===== config.mk =====
export PLATFORM = asap7
export DESIGN_NAME = sensor_frame_capture
export DESIGN_NICKNAME = d
export VERILOG_FILES = /design/src/rtl/sensor_frame_capture.sv
export SDC_FILE = /design/constraint.sdc
export NUM_CORES = 1
export LEC_CHECK = 0
export BUFFER_PORTS_ARGS = -buffer_cell BUFx2_ASAP7_75t_R
export CAP_MARGIN = 0
export CORE_UTILIZATION = 25
export CORNER = TC
export CTS_CLUSTER_SIZE = 40
export DETAILED_ROUTE_END_ITERATION = 16
export SYNTH_ARGS = -nofsm -noshare
export SYNTH_HDL_FRONTEND = slang
export SYNTH_SLANG_ARGS = --single-unit

===== constraint.sdc =====
# times in ps, capacitances in fF
create_clock -name clk -period 350 [get_ports clk]
set_input_delay 35 -clock clk [delete_from_list [all_inputs] [get_ports clk]]
set_output_delay 35 -clock clk [all_outputs]
set_load 0.5 [all_outputs]

===== src/rtl/sensor_frame_capture.sv =====
// Sensor front-end capture: registers raw fval/lval/data, arms capture on frame
// boundaries, emits one pixel per qualifying cycle with x/y coordinates and counts frames.
module sensor_frame_capture #(
    parameter int PIXEL_SIZE  = 12,
    parameter int ROW_SIZE    = 1280,
    parameter int COORD_WIDTH = 11
) (
    input  logic                   clk,
    input  logic                   rst,
    input  logic                   fval_in,
    input  logic                   lval_in,
    input  logic [PIXEL_SIZE-1:0]  data_in,
    input  logic                   start,
    input  logic                   stop,
    output logic [PIXEL_SIZE-1:0]  pixel_out,
    output logic                   valid_out,
    output logic [COORD_WIDTH-1:0] x_cont,
    output logic [COORD_WIDTH-1:0] y_cont,
    output logic [31:0]            frame_count,
    output logic                   busy,
    output logic [1:0]             state_dbg
);

    // valid_out is a one-cycle strobe with no ready: the downstream pipeline must
    // accept pixel_out/x_cont/y_cont in every cycle valid_out is high.

    typedef enum logic [1:0] {
        IDLE    = 2'd0,
        ARMED   = 2'd1,
        CAPTURE = 2'd2
    } state_t;

    localparam logic [COORD_WIDTH-1:0] X_LAST = COORD_WIDTH'(ROW_SIZE - 1);

    state_t                 state, state_next;
    logic                   stop_pending, pending_next;
    logic                   count_inc;

    logic                   fval_d, fval_dd, lval_d;
    logic [PIXEL_SIZE-1:0]  data_d;
    logic                   frame_rise, frame_fall, qualify;

    logic [COORD_WIDTH-1:0] x_cnt, y_cnt;
    logic [COORD_WIDTH-1:0] x_cur, y_cur;
    logic [COORD_WIDTH-1:0] x_cnt_next, y_cnt_next;

    // Input sync stage plus a second fval stage for edge detection.
    always_ff @(posedge clk or posedge rst) begin
        if (rst) begin
            fval_d  <= 1'b0;
            fval_dd <= 1'b0;
            lval_d  <= 1'b0;
            data_d  <= '0;
        end else begin
            fval_d  <= fval_in;
            fval_dd <= fval_d;
            lval_d  <= lval_in;
            data_d  <= data_in;
        end
    end

    assign frame_rise = fval_d & ~fval_dd;
    assign frame_fall = ~fval_d & fval_dd;
    assign qualify    = (state == CAPTURE) & fval_d & lval_d;

    always_ff @(posedge clk or posedge rst) begin
        if (rst) begin
            state        <= IDLE;
            stop_pending <= 1'b0;
        end else begin
            state        <= state_next;
            stop_pending <= pending_next;
        end
    end

    // Draining is CAPTURE with stop_pending set; stop beats start outside CAPTURE.
    always_comb begin
        state_next   = state;
        pending_next = stop_pending;
        count_inc    = 1'b0;
        case (state)
            IDLE: begin
                pending_next = 1'b0;
                if (start && !stop) state_next = ARMED;
            end
            ARMED: begin
                pending_next = 1'b0;
                if (stop)            state_next = IDLE;
                else if (frame_rise) state_next = CAPTURE;
            end
            CAPTURE: begin
                if (frame_fall) begin
                    count_inc = 1'b1;
                    if (stop_pending || stop) begin
                        state_next   = IDLE;
                        pending_next = 1'b0;
                    end
                end else if (stop) begin
                    pending_next = 1'b1;
                end
            end
            default: begin
                state_next   = IDLE;
                pending_next = 1'b0;
            end
        endcase
    end

    // A pixel landing on the frame_rise cycle must already see the cleared counters.
    always_comb begin
        x_cur      = frame_rise ? '0 : x_cnt;
        y_cur      = frame_rise ? '0 : y_cnt;
        x_cnt_next = x_cur;
        y_cnt_next = y_cur;
        if (qualify) begin
            if (x_cur == X_LAST) begin
                x_cnt_next = '0;
                y_cnt_next = y_cur + COORD_WIDTH'(1);
            end else begin
                x_cnt_next = x_cur + COORD_WIDTH'(1);
            end
        end
    end

    always_ff @(posedge clk or posedge rst) begin
        if (rst) begin
            x_cnt <= '0;
            y_cnt <= '0;
        end else begin
            x_cnt <= x_cnt_next;
            y_cnt <= y_cnt_next;
        end
    end

    always_ff @(posedge clk or posedge rst) begin
        if (rst) begin
            pixel_out   <= '0;
            valid_out   <= 1'b0;
            x_cont      <= '0;
            y_cont      <= '0;
            frame_count <= '0;
        end else begin
            valid_out <= qualify;
            if (qualify) begin
                pixel_out <= data_d;
                x_cont    <= x_cur;
                y_cont    <= y_cur;
            end
            if (count_inc) frame_count <= frame_count + 32'd1;
        end
    end

    assign busy      = (state != IDLE);
    assign state_dbg = state;

endmodule


==> summary.md, run 1 <==
The flow ran to the end, and the final reports show no timing, DRC or antenna violations. The average wire per standard cell is 1.76 µm, and the peak clock frequency supported by timing is 2980 MHz. The ratio of cells with drive above 1 in the final layout is 0.360. The worst supply voltage drop on vdd is 2.05 mV.

The area of the core is 291 µm², and the total inserted antenna cells is 0. The total global-route track usage was 0.0495; the post-placement worst setup slack was 20.3 ps. CTS built an H-tree with a depth of 3.

Cell internal power was estimated by the tool at 0.392 mW. Via count of the first global-routing pass: 4,655. For this block, the initial DRC count from the detailed router was 133. In this run the worst path has a maximum fanout of 9.

The tools report the power share of the sequential group as 0.471. The finished cells cover 93.7 µm². The number of failing hold endpoints at the final stage was 0; the overall die area was 367 µm². After global routing the overflow that remains totals 0. The initial standard-cell utilization of the core was 0.253; the post-layout worst setup margin was 14.7 ps. The most instantiated flip-flop cell in the synthesis netlist was DFFASRHQNx1_ASAP7_75t_R. The clock-pin slew of the registers on the worst-case setup and hold paths is 37 ps. For this block, the via count after detailed routing is 4,874. Setup repair after global routing left no endpoint under its margin. The routed design has 1.47 mm of wire. Yosys instantiated no cell more often than DFFASRHQNx1_ASAP7_75t_R. Setup total negative slack on the finished layout was measured at 0 ps.

Data on the critical path arrives at its endpoint at 387 ps. The die is 19.2 µm tall. The logs give 463 for the post-synthesis cell count and 48 for the largest net degree at the start of global routing. The number of synthesized register bits was 107. The count of yosys warnings during synthesis was 1; the transition time of the tightest slew-check pin was 83.9 ps. The clock latency on the worst-skew pair was 72 ps; the proportion of register bits with asynchronous set or reset after synthesis was 1.00. Sorting the synthesized cells by area gives the leading types as DFFASRHQNx1_ASAP7_75t_R, XNOR2x2_ASAP7_75t_R, INVx1_ASAP7_75t_R. The logs give 0 for the number of pins with negative max-slew slack in the final report and 0 for the reported max-cap violation count.

The tools report the root buffer selected by CTS as BUFx4_ASAP7_75t_R. The die is 19.2 µm wide. The post-synthesis sequential area ratio is 0.551, and the placement row count is 63.

Relative to the synthesized area, the layout overhead comes to 27.4%. Power spread over the standard cell area amounts to 6360 nW/µm². In the synthesized netlist, the cells that appear most often are DFFASRHQNx1_ASAP7_75t_R, INVx1_ASAP7_75t_R, OR3x1_ASAP7_75t_R. In the routed layout, each cell is associated on average with a via count of 5.84.

The path category of the worst min-delay check was in2async. The logs give 1.07 mm for the HPWL after detailed placement and 68.2 nW for the leakage power total. TritonCTS built the clock tree. The kind of end point of the critical path was a flop. Part of the power in combinational logic: 0.201. Post-route clock period utilization: 0.958. The logs give 0.328 for the clock network fraction of design power and 0.530 for the final weighted congestion in routability-driven placement. The clock net in this run drives a total of 107 sinks. The run gives 0 as the number of setup buffers added after CTS. The tools report the type of origin of the critical path as a flop. Number of design rule violations left after detail routing: 0. The run gives 30 as the post-synthesis cell type count. For this design the total switching power over the nets is 0.204 mW. Buffers inserted during clock tree synthesis total 9.

The wire length of the first global-routing pass was 2.32 mm. For the total standard cell area after synthesis, the log shows 73.6 µm². The worst relative slew slack came out at 0.738.

The biggest area contributor in the post-synthesis netlist is DFFASRHQNx1_ASAP7_75t_R. The run gives 0 as the number of failing setup endpoints in the final timing report. Share of the synthesized area in the top cell type: 0.551. For this design the top-level I/O count stands at 88. The fraction of the core area covered by cells at the end of the flow is 0.322, and the final-stage net count is 721. The worst clock skew on the final layout came out at 7.49 ps. The type of the setup path with the least slack is reg2reg. The depth of the most critical reg-to-reg path was 5; the number of detailed-routing iterations run before antenna repair was 4.

The clock period could shrink to 335 ps. The clock passes through at most 2 buffers. The average cell area after synthesis is 0.159 µm², and the total of buffers placed on input and output ports is 87.

The tools report the area after detailed placement as 88.1 µm². The run gives 402 ps as the critical path data required time. The total design power is 0.596 mW, and the proportion of total power due to net switching is 0.343.

The tools report the final antenna-violating net count as 0.
-- layout by cell type (no fill, tap or decap), types with 2 or more instances in the layout --
cell type                   n
XNOR2x2_ASAP7_75t_R        25
AO211x2_ASAP7_75t_R         2
AO21x1_ASAP7_75t_R         23
NOR2x1_ASAP7_75t_R         15
INVx1_ASAP7_75t_R          79
TIEHIx1_ASAP7_75t_R       107
AND5x1_ASAP7_75t_R          4
BUFx6f_ASAP7_75t_R          6
AOI21x1_ASAP7_75t_R         2
OR3x1_ASAP7_75t_R          26
OR4x1_ASAP7_75t_R          18
AND3x1_ASAP7_75t_R          2
DFFASRHQNx1_ASAP7_75t_R   107
XNOR2x1_ASAP7_75t_R         9
OR5x1_ASAP7_75t_R          16
INVx4_ASAP7_75t_R           3
INVx3_ASAP7_75t_R           3
OR2x2_ASAP7_75t_R          19
BUFx2_ASAP7_75t_R         132
OA211x2_ASAP7_75t_R         6
OAI21x1_ASAP7_75t_R        20
AND2x2_ASAP7_75t_R         17
NAND3x1_ASAP7_75t_R         2
XOR2x2_ASAP7_75t_R          7
CKINVDCx6p67_ASAP7_75t_R    2
BUFx3_ASAP7_75t_R           8
NOR3x1_ASAP7_75t_R          2
NAND2x1_ASAP7_75t_R        17
BUFx4_ASAP7_75t_R           9
OA21x2_ASAP7_75t_R         14
-- repair_timing --
item	CTS	global route
hold endpoints to repair	33	0
gates resized for setup	0	0
hold buffers	45	0
-- area by class of cell --
cell class / count / area [µm²]
Multi-Input combinational cell: 250 / 27.6
Inverter: 82 / 3.66
Tap cell: 126 / 3.67
Tie cell: 107 / 4.68
Timing Repair Buffer: 146 / 11.2
Fill cell: 1369 / 198
Clock inverter: 7 / 1.36
Sequential cell: 107 / 40.6
Clock buffer: 9 / 0.919
-- metal layers --
layer	wire, µm	up-vias	track usage
M6	0	0	0
M5	29	0	0.00941
M4	138	48	0.0247
M7	0	-	0
M1	-	1857	-
M3	711	198	0.0969
M2	586	2771	0.112
-- logic make-up after synthesis --
kind of cell	count (synthesis)	synth area share
buffers and inverters	105	0.0723
other	1	0.000595
DFF	107	0.551
xor gates and xnor gates	41	0.0912
AOI/OAI and AO/OA	70	0.103
and+or+nand+nor	139	0.181
-- path summary, 6_finish.rpt --
check                      slack (ps)                     endpoint                        from
max                                15  frame_count[28]$_DFFE_PP0P_  frame_count[0]$_DFFE_PP0P_
min reg2reg                        54        y_cont[5]$_DFFE_PP0P_       y_cont[5]$_DFFE_PP0P_
min in group clk                   10     state_dbg[0]$_DFFE_PP0P_                       start
max reg2reg                        15  frame_count[28]$_DFFE_PP0P_  frame_count[0]$_DFFE_PP0P_
max in group asynchronous         254        x_cont[4]$_DFFE_PP0P_                         rst
min                                 3   frame_count[0]$_DFFE_PP0P_                         rst
-- per-stage QoR --
stage | hold WS [ps] | std cells
2_1_floorplan | 24.6 | 569
3_3_place_gp | 40.4 | 773
3_5_place_dp | 40.5 | 773
4_1_cts | 2.14 | 834
5_1_grt | 0.287 | 834
6_report | 3.27 | 834
-- critical path, stage by stage, from the launching register on --
cell                     delay (ps)
DFFASRHQNx1_ASAP7_75t_R          74
OR2x2_ASAP7_75t_R                30
OR5x1_ASAP7_75t_R                59
OR5x1_ASAP7_75t_R                76
OR5x1_ASAP7_75t_R                60
XNOR2x1_ASAP7_75t_R              14
-- registers in the layout (all words and copies together), names as in the netlist --
| name | cells |
|---|---|
| valid_out | 1 |
| pixel_out | 12 |
| frame_count | 32 |
| fval_d | 1 |
| data_d | 12 |
| stop_pending | 1 |
| x_cont | 11 |
| lval_d | 1 |
| fval_dd | 1 |
| state_dbg | 2 |
| x_cnt | 11 |
| y_cnt | 11 |
| y_cont | 11 |
-- power groups by stage --
stage / clock [mW] / sequential [mW] / combinational, mW
after floorplan: 0 / 0.289 / 0.0693
after global placement: 0 / 0.289 / 0.112
after detailed placement: 0 / 0.289 / 0.113
after CTS: 0.202 / 0.281 / 0.122
after global routing: 0.211 / 0.282 / 0.129
final: 0.196 / 0.281 / 0.120
No activity file was read; power rests on OpenSTA's default activity.
==> run 2, diff against run 1 <==
--- a/config.mk
+++ b/config.mk
@@ -9,6 +9,7 @@
 export CAP_MARGIN = 0
 export CORE_UTILIZATION = 25
 export CORNER = TC
+export CTS_BUF_LIST = BUFx4_ASAP7_75t_R
 export CTS_CLUSTER_SIZE = 40
 export DETAILED_ROUTE_END_ITERATION = 16
 export SYNTH_ARGS = -nofsm -noshare
==> constraint.sdc (replaced) <==
# times in ps, capacitances in fF
create_clock -name clk -period 290 [get_ports clk]
set_input_delay 29 -clock clk [delete_from_list [all_inputs] [get_ports clk]]
set_output_delay 29 -clock clk [all_outputs]
set_load 0.5 [all_outputs]
==> summary.md, run 2 (synthesized netlist as in run 1, its figures left out) <==
The peak clock frequency supported by timing was 3260 MHz (was 2980 MHz); the cell depth of the worst hold path was 3. The depth of the most critical reg-to-reg path was 6 (was 5). The clock network fraction of design power is 0.314 (was 0.328).

The flip-flop count of the largest register after layout works out to 32 (unchanged). The tools report the type of origin of the critical path as a flop (unchanged). Ratio of cells with drive above 1 in the final layout: 0.419 (was 0.360). The worst hold slack across all endpoints was 6.15 ps (was 3.27 ps). The total global-route track usage is 0.0524 (was 0.0495). The run gives 5.47 ps (was 7.49 ps) as the worst clock skew on the final layout.

The worst supply voltage drop on vdd is 3.09 mV (was 2.05 mV). Horizontal die dimension: 19.2 µm (unchanged). The final antenna-violating net count is 0 (unchanged), and the post-route clock period utilization is 1.06 (was 0.958). The total congestion overflow is 0 (unchanged), and the via-per-instance ratio is 5.82 (was 5.84). The type of the setup path with the least slack was reg2reg (unchanged). The area after detailed placement is 91.9 µm² (was 88.1 µm²), and the area added between synthesis and finish is 34.5% (was 27.4%). The run gives 2 (unchanged) as the maximum clock path buffer count. Path category of the worst min-delay check: in2reg (was in2async). The run gives -171 ps (was 0 ps) as the accumulated negative setup slack. The fraction of the core area covered by cells at the end of the flow was 0.340 (was 0.322). The number of sinks handled by clock tree synthesis was 107 (unchanged). For the wire length of the first global-routing pass, the log shows 2.44 mm (was 2.32 mm). Proportion of total power due to net switching: 0.327 (was 0.343). HPWL after detailed placement: 1.13 mm (was 1.07 mm).

The ratio of total power to cell area works out to 7430 nW/µm² (was 6360 nW/µm²). The part of the power in combinational logic was 0.228 (was 0.201); the summed area of non-filler cells in the final layout was 98.9 µm² (was 93.7 µm²). The logs give 88 (unchanged) for the I/O pin total and 23 (was 0) for the number of failing setup endpoints in the final timing report.

The total inserted antenna cells was 0 (unchanged). The run gives 0.495 mW (was 0.392 mW) as the internal power summed over all cells. Registers with the most flip-flops: frame_count x32, data_d x12, pixel_out x12 (unchanged).

Critical path data arrival time: 357 ps (was 387 ps). Setup repair after global routing could not meet its margin everywhere. The number of design rule violations left after detail routing was 0 (unchanged); the largest net degree at the start of global routing was 35 (was 48). The leakage power total was 80.4 nW (was 68.2 nW); the total design power was 0.735 mW (was 0.596 mW).

Slowest cell on the critical path: DFFASRHQNx1_ASAP7_75t_R (was OR5x1_ASAP7_75t_R). The transition time of the tightest slew-check pin is 123 ps (was 83.9 ps), and the final weighted congestion in routability-driven placement is 0.541 (was 0.530). The stage delay of the slowest cell on the critical path works out to 71 ps (was 76 ps). The power share of the sequential group is 0.458 (was 0.471). The run gives 68 ps (was 72 ps) as the clock latency on the worst-skew pair. Cell-by-cell trace of the critical path: OR3x1, OR5x1, BUFx6f, OR5x1, XOR2x2, AND2x2 (was OR2x2, OR5x1, OR5x1, OR5x1, XNOR2x1). The routed wire length is 1.54 mm (was 1.47 mm), and the cell count along the critical path is 6 (was 5).

Leading cell types in the layout, fill and taps excluded: BUFx2_ASAP7_75t_R, DFFASRHQNx1_ASAP7_75t_R, TIEHIx1_ASAP7_75t_R (unchanged). The run gives 117 (was 133) as the iteration-0 DRC count of the detailed router. The run gives 0.615 (was 0.738) as the worst relative slew slack. The logs give 0 (unchanged) for the reported max-cap violation count and 0.253 (unchanged) for the initial standard-cell utilization of the core. The run gives 0.240 mW (was 0.204 mW) as the net switching power of the design. The tools report the overall die area as 367 µm² (unchanged). The tools report the kind of end point of the critical path as a flop (unchanged).

The number of CTS-inserted buffers came out at 9 (unchanged). The final-stage net count was 781 (was 721). The die boundary height is 19.2 µm (unchanged), and the number of failing hold endpoints at the final stage is 0 (unchanged).

The total of buffers placed on input and output ports works out to 87 (unchanged). Via count: 5,201 (was 4,874). The checks that failed: setup timing. The largest fanout on the critical path was 4 (was 9).

The run gives 2 (was 4) as the number of detailed-routing iterations run before antenna repair. The post-route minimum period is 306 ps (was 335 ps), and the area of the core is 291 µm² (unchanged). The register with the most flip-flops was frame_count (unchanged). TritonCTS built the clock tree. The clock-pin slew of the registers on the worst-case setup and hold paths was 31 ps (was 37 ps). The run gives -16.3 ps (was 14.7 ps) as the post-layout worst setup margin. The critical path buffer and inverter count is 1 (was 0). The run finished, with violations left. The number of pins with negative max-slew slack in the final report is 0 (unchanged), and the average wire per standard cell is 1.72 µm (was 1.76 µm). The most numerous cell on the critical path is OR5x1_ASAP7_75t_R (unchanged). The via count of the first global-routing pass was 4,913 (was 4,655); the critical path data required time was 341 ps (was 402 ps).

Root buffer selected by CTS: BUFx4_ASAP7_75t_R (unchanged). The placement row count was 63 (unchanged). Gate family responsible for the most delay along the worst path: simple AND/OR/NAND/NOR gates (unchanged). Most frequent standard cell in the layout excluding fill and tap cells: BUFx2_ASAP7_75t_R (unchanged). The level count of the clock H-tree was 3 (unchanged).
==> run 2: changes by cell type in the layout (fill, tap and decap cells not counted), sizes merged <==
| cell | delta |
|---|---|
| BUF | +61 |
| INV | +1 |
| CKINVDC | -3 |
| OR5 | +1 |
==> run 2: through the flow <==
| step | instances | worst slack [ps] |
|---|---|---|
| after CTS | 885 | -15.0 |
| final | 894 | -16.3 |
| after global routing | 894 | -23.8 |
| after global placement | 814 | -23.9 |
| after detailed placement | 814 | -25.6 |
| after floorplan | 569 | -21.8 |
==> run 2: cell type report <==
| class | count | area [µm²] |
|---|---|---|
| fillers | 1416 | 192 |
| repair buffers | 205 | 16.7 |
| inverters | 82 | 3.66 |
| flip-flops and latches | 107 | 40.6 |
| well taps | 126 | 3.67 |
| multi-input cells | 251 | 28.1 |
| clock buffers | 11 | 1.12 |
| clock inverters | 5 | 0.467 |
| tie cells | 107 | 4.68 |
==> run 2: worst paths after layout <==
kind	from	end	slack, ps
setup / recovery	fval_dd$_DFF_PP0_	y_cnt[1]$_DFF_PP0_	-16
hold / removal	start	state_dbg[0]$_DFFE_PP0P_	6
setup reg to reg	fval_dd$_DFF_PP0_	y_cnt[1]$_DFF_PP0_	-16
hold reg to reg	x_cont[6]$_DFFE_PP0P_	x_cont[6]$_DFFE_PP0P_	54
max in group asynchronous	rst	y_cont[3]$_DFFE_PP0P_	183
min in group asynchronous	rst	data_d[4]$_DFF_PP0_	10
==> run 2: power by group through the flow <==
stage          Combinational, mW  Sequential, mW  Clock, mW
2_1_floorplan             0.0838           0.348          0
3_3_place_gp               0.147           0.347          0
3_5_place_dp               0.147           0.347          0
4_1_cts                    0.163           0.337      0.238
5_1_grt                    0.180           0.338      0.249
6_report                   0.168           0.337      0.231
==> run 2: repair_timing <==
item	CTS	global route
pin swaps	13	27
setup buffers	9	8
endpoints found under the hold margin	46	1
cloned	1	0
hold buffers	45	1
endpoints found under the setup margin	31	38
resized for setup	5	8
==> run 2: routing by layer <==
layer	wire, µm	GRT usage	up-vias	part of all wire
M1	-	-	1981	-
M2	617	0.119	2931	0.40
M3	766	0.106	232	0.50
M4	118	0.0185	57	0.077
M5	39	0.0119	0	0.025
M6	0	0	0	0
M7	0	0	-	0
==> run 2: worst min-delay path: stages <==
cell                 delay, ps
BUFx2_ASAP7_75t_R           16
BUFx2_ASAP7_75t_R           17
OA211x2_ASAP7_75t_R         29
==> run 3, diff against run 2 <==
--- a/config.mk
+++ b/config.mk
@@ -7,11 +7,14 @@
 export LEC_CHECK = 0
 export BUFFER_PORTS_ARGS = -buffer_cell BUFx2_ASAP7_75t_R
 export CAP_MARGIN = 0
+export CELL_PAD_IN_SITES_DETAIL_PLACEMENT = 1
+export CELL_PAD_IN_SITES_GLOBAL_PLACEMENT = 1
 export CORE_UTILIZATION = 25
 export CORNER = TC
 export CTS_BUF_LIST = BUFx4_ASAP7_75t_R
 export CTS_CLUSTER_SIZE = 40
 export DETAILED_ROUTE_END_ITERATION = 16
+export PLACE_DENSITY_LB_ADDON = 0.1
 export SYNTH_ARGS = -nofsm -noshare
 export SYNTH_HDL_FRONTEND = slang
 export SYNTH_SLANG_ARGS = --single-unit
==> summary.md, run 3 (synthesized netlist as in run 1, its figures left out) <==
The clock-pin slew of the registers on the worst-case setup and hold paths is 34 ps (was 31 ps). Setup repair after global routing could not meet its margin everywhere. Registers with the most flip-flops: frame_count x32, data_d x12, pixel_out x12 (unchanged).

The placement row count is 63 (unchanged), and the initial standard-cell utilization of the core is 0.253 (unchanged). Clock latency on the worst-skew pair: 69 ps (was 68 ps). The post-layout worst setup margin came out at -8.42 ps (was -16.3 ps). The startpoint of the worst hold path is data_in[11] (was start). Violated checks: setup timing (unchanged). For the critical path data required time, the log shows 343 ps (was 341 ps).

The most frequent standard cell in the layout excluding fill and tap cells is BUFx2_ASAP7_75t_R (unchanged). The run gives 2 (unchanged) as the number of detailed-routing iterations run before antenna repair. The via count was 5,251 (was 5,201); the power share of the sequential group was 0.451 (was 0.458).

The total design power was 0.746 mW (was 0.735 mW); the iteration-0 DRC count of the detailed router was 121 (was 117). The flow ran to the end, but the final reports show violations. The fraction of the core area covered by cells at the end of the flow is 0.345 (was 0.340).

The run gives 3 (unchanged) as the level count of the clock H-tree. The reported max-cap violation count was 0 (unchanged); the worst supply voltage drop on vdd was 2.53 mV (was 3.09 mV). Post-route clock period utilization: 1.03 (was 1.06). The tools report the number of failing hold endpoints at the final stage as 0 (unchanged). The kind of end point of the critical path is a flop (unchanged). The ratio of total power to cell area is 7430 nW/µm² (about the same), and the largest fanout on the critical path is 7 (was 4). The HPWL after detailed placement came out at 1.19 mm (was 1.13 mm).

The average wire per standard cell is 1.84 µm (was 1.72 µm). Path category of the worst min-delay check: in2reg (unchanged). The overall die area came out at 367 µm² (unchanged). For the worst clock skew on the final layout, the log shows 4.84 ps (was 5.47 ps). Critical path data arrival time: 352 ps (was 357 ps). TritonCTS built the clock tree. The I/O pin total was 88 (unchanged); the routed wire length was 1.66 mm (was 1.54 mm). The proportion of total power due to net switching is 0.341 (was 0.327). Leading cell types in the layout, fill and taps excluded: BUFx2_ASAP7_75t_R, DFFASRHQNx1_ASAP7_75t_R, TIEHIx1_ASAP7_75t_R (unchanged).

Total of buffers placed on input and output ports: 87 (unchanged). The ratio of cells with drive above 1 in the final layout is 0.424 (was 0.419). The total inserted antenna cells was 0 (unchanged). The tools report the clock network fraction of design power as 0.320 (was 0.314). The maximum clock path buffer count was 2 (unchanged); the wire length of the first global-routing pass was 2.66 mm (was 2.44 mm). The transition time of the tightest slew-check pin is 130 ps (was 123 ps).

Summed area of non-filler cells in the final layout: 100 µm² (was 98.9 µm²). The register with the most flip-flops was frame_count (unchanged). The area after detailed placement is 92.1 µm² (was 91.9 µm²). The area added between synthesis and finish is 36.6% (was 34.5%), and the horizontal die dimension is 19.2 µm (unchanged). The logs give 792 (was 781) for the final-stage net count and 0.492 mW (was 0.495 mW) for the internal power summed over all cells. The flip-flop count of the largest register after layout was 32 (unchanged). The tools report the type of origin of the critical path as a flop (unchanged). The tools report the final weighted congestion in routability-driven placement as 0.551 (was 0.541). The logs give 291 µm² (unchanged) for the area of the core and 107 (unchanged) for the number of sinks handled by clock tree synthesis. The total global-route track usage was 0.0568 (was 0.0524). For the number of failing setup endpoints in the final timing report, the log shows 12 (was 23). For the final antenna-violating net count, the log shows 0 (unchanged). The net switching power of the design was 0.255 mW (was 0.240 mW). The depth of the most critical reg-to-reg path is 6 (unchanged). The reg-to-reg critical path startpoint is x_cnt[0]$_DFF_PP0_ (was fval_dd$_DFF_PP0_). Post-route minimum period: 298 ps (was 306 ps). The total congestion overflow is 0 (unchanged). The number of design rule violations left after detail routing came out at 0 (unchanged).

Number of CTS-inserted buffers: 9 (unchanged). The post-placement worst setup slack was -11.9 ps (was -25.6 ps); the via-per-instance ratio was 5.80 (was 5.82). For the via count of the first global-routing pass, the log shows 5,227 (was 4,913). Root buffer selected by CTS: BUFx4_ASAP7_75t_R (unchanged). The tools report the largest net degree at the start of global routing as 39 (was 35). Type of the setup path with the least slack: reg2reg (unchanged). The die boundary height is 19.2 µm (unchanged).

The critical path startpoint is x_cnt[0]$_DFF_PP0_ (was fval_dd$_DFF_PP0_). Number of pins with negative max-slew slack in the final report: 0 (unchanged). Worst relative slew slack: 0.595 (was 0.615). The cell depth of the worst hold path came out at 4 (was 3). The tools report the peak clock frequency supported by timing as 3350 MHz (was 3260 MHz). The part of the power in combinational logic is 0.230 (was 0.228). The run gives 82.2 nW (was 80.4 nW) as the leakage power total.
==> run 3: cell types whose count changed in the layout (fill, tap and decap cells not counted), sizes merged <==
| cell | change |
|---|---|
| CKINVDC | +2 |
| BUF | +9 |
==> run 3: stage by stage <==
step / hold WS, ps / setup TNS, ps / instances
after floorplan: 18.6 / -192 / 569
after global placement: 34.4 / -33.1 / 817
after detailed placement: 34.5 / -63.8 / 817
after CTS: 0.359 / -55.5 / 885
after global routing: 0.0826 / -226 / 905
final: 5.28 / -52.9 / 905
==> run 3: worst max-delay path, cell delays in order (launching register included) <==
cell and delay (ps):
DFFASRHQNx1_ASAP7_75t_R 66, OR3x1_ASAP7_75t_R 32, OR5x1_ASAP7_75t_R 50, BUFx6f_ASAP7_75t_R 28, OR2x6_ASAP7_75t_R 29, OR4x1_ASAP7_75t_R 40
XOR2x2_ASAP7_75t_R 35
==> run 3: power groups by stage <==
stage / sequential (mW) / combinational, mW / clock [mW]
finish: 0.336 / 0.172 / 0.238
global route: 0.338 / 0.184 / 0.259
CTS: 0.336 / 0.164 / 0.247
detailed placement: 0.347 / 0.150 / 0
global placement: 0.347 / 0.149 / 0
floorplan: 0.348 / 0.0838 / 0
==> run 3: path summary, 6_finish.rpt <==
check / slack (ps) / end
min in group asynchronous: 10 / data_d[2]$_DFF_PP0_
max: -8 / y_cnt[5]$_DFF_PP0_
min reg2reg: 54 / x_cont[5]$_DFFE_PP0P_
max in group asynchronous: 183 / x_cont[5]$_DFFE_PP0P_
max reg2reg: -8 / y_cnt[5]$_DFF_PP0_
min: 5 / data_d[11]$_DFF_PP0_
==> run 3: area by class of cell <==
cell class                      instances  area [µm²]
Fill cell                            1643         191
Sequential cell                       107        40.6
Multi-Input combinational cell        251        28.0
Timing Repair Buffer                  216        17.9
Tie cell                              107        4.68
Tap cell                              126        3.67
Inverter                               82        3.66
Clock inverter                          7        1.12
Clock buffer                            9       0.919
==> run 3: timing repair <==
item / CTS / global route
pin swaps: 13 / 16
cloned: 1 / 0
hold buffers: 45 / 7
hold endpoints to repair: 50 / 7
resized for setup: 4 / 11
setup buffers: 6 / 13
setup endpoints to repair: 20 / 31
==> run 3: per-layer routing <==
layer  vias to the layer above  track usage  routed length, µm  share of wire
M3                         161        0.116                830           0.50
M7                           -            0                  0              0
M4                          58       0.0156                 75          0.045
M1                        2004            -                  -              -
M5                           0       0.0190                 53          0.032
M2                        3028        0.127                702           0.42
M6                           0            0                  0              0
